File: config.mk
export PLATFORM = ihp-sg13g2
export DESIGN_NAME = jtag_host_bridge
export DESIGN_NICKNAME = d
export VERILOG_FILES = /design/src/rtl/jtag_host_bridge.sv
export SDC_FILE = /design/constraint.sdc
export NUM_CORES = 1
export LEC_CHECK = 0
export ABC_AREA = 1
export BUFFER_PORTS_ARGS = -buffer_cell sg13g2_buf_2
export CAP_MARGIN = 10
export CORE_UTILIZATION = 40
export CTS_BUF_LIST = sg13g2_buf_8 sg13g2_buf_16
export DETAILED_ROUTE_END_ITERATION = 7
export GPL_TIMING_DRIVEN = 0
export PLACE_DENSITY = 0.63
export REMOVE_ABC_BUFFERS = 1
export SYNTH_ARGS = -nofsm -noshare
export SYNTH_HDL_FRONTEND = slang
export SYNTH_SLANG_ARGS = --single-unit
export TNS_END_PERCENT = 5
File: constraint.sdc
create_clock -name hclk -period 4.2 [get_ports hclk]
set_input_delay 0.84 -clock hclk [delete_from_list [all_inputs] [get_ports hclk]]
set_output_delay 0.84 -clock hclk [all_outputs]
set_load 0.02 [all_outputs]
File: src/rtl/jtag_host_bridge.sv
// Host-side target of the JTAG port bridge: deserialises PC_Clk/PC_Data_In frames into host register reads/writes.
// Optional bus timeout enabled by defining JTAG_HOST_BRIDGE_TIMEOUT_EN.
module jtag_host_bridge #(
    parameter int unsigned ADDR_W  = 18,
    parameter int unsigned DATA_W  = 8,
    parameter int unsigned TIMEOUT = 255
) (
    input  logic              hclk,
    input  logic              rst,
    input  logic              PC_Clk,
    input  logic              PC_Data_In,
    input  logic              PC_Ready,
    input  logic              PC_Reset,
    output logic              PC_Data_Out,
    output logic              PC_Ack,
    output logic              PC_Error,
    output logic [ADDR_W-1:0] host_addr,
    output logic [DATA_W-1:0] host_wdata,
    output logic              host_wr,
    output logic              host_rd,
    input  logic [DATA_W-1:0] host_rdata,
    input  logic              host_ack
);

    localparam int unsigned SR_W  = ADDR_W + DATA_W;
    localparam int unsigned OSR_W = DATA_W + 1;
    localparam int unsigned CNT_W = 6;
    localparam int unsigned TMO_W = 8;
`ifdef JTAG_HOST_BRIDGE_TIMEOUT_EN
    localparam bit TMO_EN = 1'b1;
`else
    localparam bit TMO_EN = 1'b0;
`endif

    typedef enum logic [2:0] {IDLE, SHIFT, DECODE, BUS, DONE} state_e;

    // Sync bit order: 0 PC_Clk, 1 PC_Data_In, 2 PC_Ready, 3 PC_Reset (idle levels 0,0,1,1)
    logic [3:0]        sync1_q, sync2_q;
    logic              clk_prev_q, rdy_prev_q;
    logic              pulse, rdy_fall, rdy_rise, jtag_rst;

    state_e            state_q, state_d;
    logic [SR_W-1:0]   sr_q, sr_d;
    logic [OSR_W-1:0]  osr_q, osr_d;
    logic [CNT_W-1:0]  cnt_q, cnt_d;
    logic [TMO_W-1:0]  tmo_q, tmo_d;
    logic [ADDR_W-1:0] addr_q, addr_d;
    logic [DATA_W-1:0] wdata_q, wdata_d;
    logic              wr_q, wr_d, rd_q, rd_d, ack_q, ack_d, err_q, err_d;

    always_ff @(posedge hclk or posedge rst) begin
        if (rst) begin
            sync1_q    <= 4'b1100;
            sync2_q    <= 4'b1100;
            clk_prev_q <= 1'b0;
            rdy_prev_q <= 1'b1;
        end else begin
            sync1_q    <= {PC_Reset, PC_Ready, PC_Data_In, PC_Clk};
            sync2_q    <= sync1_q;
            clk_prev_q <= sync2_q[0];
            rdy_prev_q <= sync2_q[2];
        end
    end

    assign pulse    = sync2_q[0] & ~clk_prev_q;
    assign rdy_fall = ~sync2_q[2] & rdy_prev_q;
    assign rdy_rise = sync2_q[2] & ~rdy_prev_q;
    assign jtag_rst = ~sync2_q[3];

    always_ff @(posedge hclk or posedge rst) begin
        if (rst) begin
            state_q <= IDLE;
            sr_q    <= '0;
            osr_q   <= '0;
            cnt_q   <= '0;
            tmo_q   <= '0;
            addr_q  <= '0;
            wdata_q <= '0;
            wr_q    <= 1'b0;
            rd_q    <= 1'b0;
            ack_q   <= 1'b0;
            err_q   <= 1'b0;
        end else begin
            state_q <= state_d;
            sr_q    <= sr_d;
            osr_q   <= osr_d;
            cnt_q   <= cnt_d;
            tmo_q   <= tmo_d;
            addr_q  <= addr_d;
            wdata_q <= wdata_d;
            wr_q    <= wr_d;
            rd_q    <= rd_d;
            ack_q   <= ack_d;
            err_q   <= err_d;
        end
    end

    always_comb begin
        state_d = state_q;
        sr_d    = sr_q;
        osr_d   = osr_q;
        cnt_d   = cnt_q;
        tmo_d   = tmo_q;
        addr_d  = addr_q;
        wdata_d = wdata_q;
        wr_d    = wr_q;
        rd_d    = rd_q;
        ack_d   = ack_q;
        err_d   = err_q;

        // Read-back register shifts on every pulse so phase-2 clocks walk rdata out MSB first
        if (pulse) begin
            osr_d = {osr_q[OSR_W-2:0], 1'b0};
        end

        if (jtag_rst) begin
            state_d = IDLE;
            sr_d    = '0;
            osr_d   = '0;
            cnt_d   = '0;
            tmo_d   = '0;
            wr_d    = 1'b0;
            rd_d    = 1'b0;
            ack_d   = 1'b0;
            err_d   = 1'b0;
        end else begin
            case (state_q)
                IDLE, DONE: begin
                    if (rdy_fall) begin
                        state_d = SHIFT;
                        sr_d    = '0;
                        cnt_d   = '0;
                        ack_d   = 1'b0;
                        err_d   = 1'b0;
                    end
                end
                SHIFT: begin
                    if (pulse) begin
                        sr_d = {sr_q[SR_W-2:0], sync2_q[1]};
                        if (cnt_q != '1) begin
                            cnt_d = cnt_q + 1'b1;
                        end
                    end
                    if (rdy_rise) begin
                        state_d = DECODE;
                    end
                end
                DECODE: begin
                    tmo_d = '0;
                    // 27-pulse frames carry an early dummy write clock that falls off the top
                    if (cnt_q == CNT_W'(SR_W) || cnt_q == CNT_W'(SR_W + 1)) begin
                        wr_d    = 1'b1;
                        addr_d  = sr_q[ADDR_W-1:0];
                        wdata_d = sr_q[SR_W-1:ADDR_W];
                        state_d = BUS;
                    end else if (cnt_q == CNT_W'(ADDR_W)) begin
                        rd_d    = 1'b1;
                        addr_d  = sr_q[ADDR_W-1:0];
                        state_d = BUS;
                    end else begin
                        err_d   = 1'b1;
                        state_d = DONE;
                    end
                end
                BUS: begin
                    if (host_ack) begin
                        wr_d    = 1'b0;
                        rd_d    = 1'b0;
                        ack_d   = 1'b1;
                        state_d = DONE;
                        if (rd_q) begin
                            osr_d = {host_rdata, 1'b0};
                        end
                    end else if (TMO_EN && tmo_q == TMO_W'(TIMEOUT - 1)) begin
                        wr_d    = 1'b0;
                        rd_d    = 1'b0;
                        err_d   = 1'b1;
                        state_d = DONE;
                        if (rd_q) begin
                            osr_d = '0;
                        end
                    end else if (TMO_EN) begin
                        tmo_d = tmo_q + 1'b1;
                    end
                end
                default: state_d = IDLE;
            endcase
        end
    end

    assign PC_Data_Out = osr_q[OSR_W-1];
    assign PC_Ack      = ack_q;
    assign PC_Error    = err_q;
    assign host_addr   = addr_q;
    assign host_wdata  = wdata_q;
    assign host_wr     = wr_q;
    assign host_rd     = rd_q;

endmodule

==> impl_metrics.tcl, run 1 <==
set metrics [dict create \
    status "finished with violations" \
    violations "fanout limit" \
    worst_setup_path_end_kind "register" \
    power_density_nw_per_um2 278.3 \
    setup_ws_ps 2175 \
    seqPwrFrac_pct 51.5 \
    place.gp.congestion 0.4738 \
    grt_first_pass_wirelength_mm 18.73 \
    yosysMostFrequentCell "nand2_1" \
    irDropWorstVdd_mv 26.48 \
    die-height_um 165.3 \
    synth.area.mux_share_pct 0 \
    synthCells 418 \
    cpLargestDelayFamily "buffers and inverters" \
    critPathBufInv 8 \
    clockRootBuffer "buf_8" \
    synth_common_cells "nand2_1, dfrbpq_1, inv_1, nand3_1, o21ai_1" \
    yosys.area_share.xor_xnor_pct 0 \
    cts_tree "done" \
    leakagePower_nw 574.7 \
    ys_warn_count 1 \
    criticalPathCategory "register to register" \
    synthDominantCellAreaShare_pct 60.63 \
    synth-seq-cells 84 \
    viasPerCell 5.545 \
    synth-simple-area-share_pct 24.78 \
    synth_compound_area_share_pct 7.618 \
    synth.distinct_cells 20 \
    clkSlewWorstSetupHoldPaths_ps 30 \
    cts_buffer_depth 2 \
    p_sw_w 0.0004668 \
    finalClockSkew_ps 10.75 \
    gr-usage-all-layers_pct 6.081 \
    finalHoldViolCount 0 \
    wire_per_inst_um 22.04 \
    grt_busiest_layer "Metal2" \
    seq_area_frac_synth_pct 60.63 \
    antenna_left 0 \
    rows 34 \
    path_cells "inv_1 > buf_1 > nand3_1 > nand2_2 > nor2_2 > buf_1 > buf_1 > inv_4 > buf_1 > buf_1 > buf_1 > nand2_1 > nand2_1" \
    grtUsagemetal4_pct 0 \
    p_int_w 0.001795 \
    finalSetupTns_ps 0 \
    fillers 992 \
    drive_gt1_share_pct 13.68 \
    areaGrowthSynthToFinish_pct 19.73 \
    grt_overflow_total 0 \
    htreeDepth 4 \
    nNetsFinal 524 \
    dp_slack_ps 2175 \
    well_tap_count 0 \
    grt_max_degree 17 \
    drv_slew 0 \
    crit_path_max_incr_delay_ps 230 \
    drv_fanout 1 \
    fp.dieW_um 165.3 \
    critPathLaunchType "register" \
    cp_data_arrival_time_ps 2200 \
    final-setup-viol-count 0 \
    coreArea_um2 16660 \
    finalCritPeriodShare_pct 48.21 \
    start_util_pct 40.75 \
    metal3_usage_pct 9.837 \
    metal2_usage_pct 15.02 \
    placed_area_um2 7312 \
    avgSynthCellArea_um2 16.24 \
    postLayoutCellArea_um2 8127 \
    drtIter0Drc 168 \
    dieArea_um2 27310 \
    min_period_ps 2025 \
    synth_comb_area_leader "simple AND/OR/NAND/NOR gates" \
    critPathMostFrequentCell "buf_1" \
    cp_slowest_cell "dfrbpq_1" \
    grt_pass1_vias 3084 \
    cp_max_fo 8 \
    pwr-share-clk_pct 37.0 \
    clk_latency_ps 300 \
    p_sw_share_pct 20.64 \
    io_buffers 45 \
    synth_top_cell_by_area "dfrbpq_1" \
    cts_made_buffers 17 \
    cts.sinks 84 \
    first_pass_iters 4 \
    n_antenna_cell 0 \
    boundaryPins 46 \
    ys.flop_type "dfrbpq_1" \
    tightestPinTransition_ps 300.2 \
    fmax_ghz 0.4939 \
    antenna_found_initial 0 \
    synth_area_leaders "dfrbpq_1, nand2_1, nand3_1" \
    postCtsSetupRepairBufs 0 \
    vias 2878 \
    maxCapViolations 0 \
    hold_path_class "register to register" \
    syn-cell-area_um2 6788 \
    comb_power_share_pct 11.5 \
    slew_headroom_pct 88.03 \
    post_cts_resized 0 \
    wl_mm 11.44 \
    rsz0062_at_grt "no" \
    remaining_drc_errors 0 \
    hpwlAfterDp_mm 8.457 \
    cp.required_ps 4380 \
    ctsHoldBuffers 0 \
]
-- state kept, by name (all words and copies together), names as in the netlist --
signal      count
state_q         3
sync1_q         4
host_wr         1
clk_prev_q      1
host_addr      18
host_wdata      8
PC_Ack          1
cnt_q           6
osr_q           9
sync2_q         4
PC_Error        1
sr_q           26
rdy_prev_q      1
host_rd         1
-- path summary, 6_finish.rpt --
kind | from | to | slack, ps | cells past startpoint
setup reg to reg | sync2_q[3]$_DFF_PP1_ | sr_q[8]$_DFFE_PP0P_ | 2180 | 13
setup / recovery | sync2_q[3]$_DFF_PP1_ | sr_q[8]$_DFFE_PP0P_ | 2180 | 13
hold reg to reg | sync1_q[2]$_DFF_PP1_ | sync2_q[2]$_DFF_PP1_ | 190 | 0
max in group asynchronous | rst | host_addr[2]$_DFFE_PP0P_ | 2540 | 6
min in group asynchronous | rst | sr_q[19]$_DFFE_PP0P_ | 1070 | 4
hold / removal | sync1_q[2]$_DFF_PP1_ | sync2_q[2]$_DFF_PP1_ | 190 | 0
-- worst reg2reg max path, stage by stage, from the launching register on --
cell      delay (ps)
dfrbpq_1         230
inv_1             70
buf_1            190
nand3_1          230
nand2_2          100
nor2_2            50
buf_1            130
buf_1            170
inv_4             40
buf_1            150
buf_1            220
buf_1            210
nand2_1           90
nand2_1           50
-- kinds of logic after synthesis --
| kind of cell | Yosys count |
|---|---|
| AND/OR/NAND/NOR | 212 |
| flip-flops | 84 |
| buffers and inverters | 65 |
| AO/OA/AOI/OAI | 57 |
-- stage by stage --
step	total power, W	utilization (%)	instances	hold WS [ps]
floorplan	0.001327	-	400	183.6
global placement	0.001401	41.94	445	184.7
detailed placement	0.001436	43.90	490	184.2
CTS	0.002282	48.79	519	193.3
global route	0.002351	48.79	519	196.1
finish	0.002262	48.79	519	192.5
-- per-layer routing --
layer / part of all wire [%] / routed length [um]
Metal5: 0 / 0
Metal3: 46 / 5219
Metal2: 54 / 6179
Metal4: 0.37 / 42
-- power by group through the flow --
| stage | Clock, W | Combinational, W | Sequential (W) |
|---|---|---|---|
| 2_1_floorplan | 0 | 0.000148 | 0.00118 |
| 4_1_cts | 0.000853 | 0.000263 | 0.00117 |
| 3_5_place_dp | 0 | 0.000261 | 0.00117 |
| 5_1_grt | 0.000884 | 0.000297 | 0.00117 |
| 6_report | 0.000837 | 0.000259 | 0.00117 |
| 3_3_place_gp | 0 | 0.000222 | 0.00118 |
-- placed cells by master, fill, tap and decap left out, drive strengths merged --
master / synthesis / final
nand2: 121 / 121
buf: 18 / 107
dfrbpq: 84 / 84
inv: 47 / 59
nand3: 41 / 41
o21ai: 36 / 36
nor2: 30 / 30
a21oi: 21 / 21
nor2b: 9 / 9
nor3: 7 / 7
nand2b: 4 / 4
-- layout make-up --
class	count	area (um2)	area share, %
Inverter	47	263.1	3.237
Clock buffer	17	749.3	9.221
Clock inverter	12	65.32	0.8038
Sequential cell	84	4115	50.64
Multi-Input combinational cell	269	2199	27.06
Timing Repair Buffer	90	734.8	9.042
Note: power is estimated with default switching activity, not from simulation.
==> run 2, diff against run 1 <==
- PLACE_DENSITY: 0.63 -> 0.65
- clock period: 4.2 -> 1.8 ns (I/O delays scaled with it)
==> impl_metrics.tcl, run 2 (synthesis results as in run 1) <==
set metrics [dict create \
    start_util_pct 40.75 \
    finalCritPeriodShare_pct 87.13 \
    clkSlewWorstSetupHoldPaths_ps 30 \
    boundaryPins 46 \
    grt_first_pass_wirelength_mm 18.30 \
    rsz0062_at_grt "no" \
    well_tap_count 0 \
    drive_gt1_share_pct 15.06 \
    mostFrequentLayoutCell "nand2_1" \
    min_period_ps 1568 \
    vias 2922 \
    largest_register "sr_q" \
    grt_pass1_vias 3016 \
    die-height_um 165.3 \
    grt_overflow_total 0 \
    fillers 990 \
    dieArea_um2 27310 \
    final-setup-viol-count 0 \
    ctsHoldBuffers 0 \
    cts.sinks 84 \
    n_antenna_cell 0 \
    fin_hold_ws_ps 153.2 \
    hpwlAfterDp_mm 8.332 \
    htreeDepth 4 \
    path_cells "nand3_1 > nand2_1 > nand2_2 > nor2_2 > buf_1 > buf_4 > buf_2 > inv_4 > buf_8 > buf_2 > nand2_1 > nand2_1" \
    worst_setup_path_end_kind "register" \
    tightestPinTransition_ps 264.6 \
    irDropWorstVdd_mv 9.289 \
    io_buffers 45 \
    criticalPathCategory "register to register" \
    wl_mm 11.26 \
    drv_slew 0 \
    cp_max_fo 8 \
    fp.dieW_um 165.3 \
    rows 34 \
    cp_slowest_cell "dfrbpq_1" \
    critPathBufInv 6 \
    clockRootBuffer "buf_8" \
    drtIter0Drc 124 \
    violations "fanout limit" \
    cp.required_ps 1960 \
    final_cell_mix "nand2_1, dfrbpq_1, inv_1" \
    cpLargestDelayFamily "buffers and inverters" \
    finalClockSkew_ps 18.87 \
    place.gp.congestion 0.4683 \
    power_w 0.005334 \
    slew_headroom_pct 89.45 \
    viasPerCell 5.641 \
    power_density_nw_per_um2 654.2 \
    maxCapViolations 0 \
    status "finished with violations" \
    fmax_ghz 0.6376 \
    critPathMostFrequentCell "nand2_1" \
    cts_buffer_depth 2 \
    remaining_drc_errors 0 \
    gr-usage-all-layers_pct 5.896 \
    largest_reg_flops 26 \
    first_pass_iters 4 \
    antenna_left 0 \
    hold_path_class "primary input to register" \
    areaGrowthSynthToFinish_pct 20.13 \
    nNetsFinal 523 \
    cts_made_buffers 17 \
    finalHoldViolCount 0 \
    crit_path_max_incr_delay_ps 250 \
    antenna_found_initial 0 \
    wire_per_inst_um 21.75 \
    grt_max_degree 17 \
    critPathLaunchType "register" \
    cts_tree "done" \
    clk_latency_ps 300 \
    leakagePower_nw 575.0 \
    coreArea_um2 16660 \
    drv_fanout 1 \
    cp_data_arrival_time_ps 1730 \
]
## run 2: area by class of cell
class	count	area (um2)	share of cell area, %
Inverter	47	263.1	3.227
Timing Repair Buffer	89	756.6	9.279
Multi-Input combinational cell	269	2203	27.01
Sequential cell	84	4117	50.49
Clock inverter	12	65.32	0.8011
Clock buffer	17	749.3	9.190
## run 2: repair_timing
action                                  4_1_cts  5_1_grt
resized for setup                             7        3
hold endpoints to repair                      0        0
pin swaps                                     1        0
setup buffers                                 1        0
endpoints found under the setup margin       23        8
## run 2: metrics by stage
step	worst slack, ps	cell area (um2)	TNS [ps]	cells	utilization (%)
floorplan	-222.5	6577	-18690	400	-
global placement	-819.7	6985	-68300	445	41.94
detailed placement	-378.0	7305	-5336	489	43.86
CTS	149.0	8143	0	518	48.89
global route	27.62	8154	0	518	48.95
finish	231.6	8154	0	518	48.95
## run 2: path summary, 6_finish.rpt
kind	startpoint	end	slack (ps)	depth (start not counted)
min reg2reg	sync1_q[1]$_DFF_PP0_	sync2_q[1]$_DFF_PP0_	190	0
max in group asynchronous	rst	host_addr[2]$_DFFE_PP0P_	770	5
min	PC_Clk	sync1_q[0]$_DFF_PP0_	150	1
max	state_q[0]$_DFFE_PP0P_	sr_q[7]$_DFFE_PP0P_	230	12
min in group asynchronous	rst	state_q[2]$_DFFE_PP0P_	490	3
max reg2reg	state_q[0]$_DFFE_PP0P_	sr_q[7]$_DFFE_PP0P_	230	12
## run 2: per-layer routing
metal / vias to the layer above / wire (um) / part of all wire [%] / GRT usage, %
Metal3: 26 / 5251 / 47 / 9.889
Metal1: 1584 / - / - / -
Metal2: 1312 / 5947 / 53 / 14.11
Metal5: - / 0 / 0 / 0
Metal4: 0 / 65 / 0.58 / 0
## run 2: where the power goes
group,internal [W],switching [W]
combinational,0.000213,0.000431
clock,0.00135,0.000622
sequential,0.00266,0.0000579
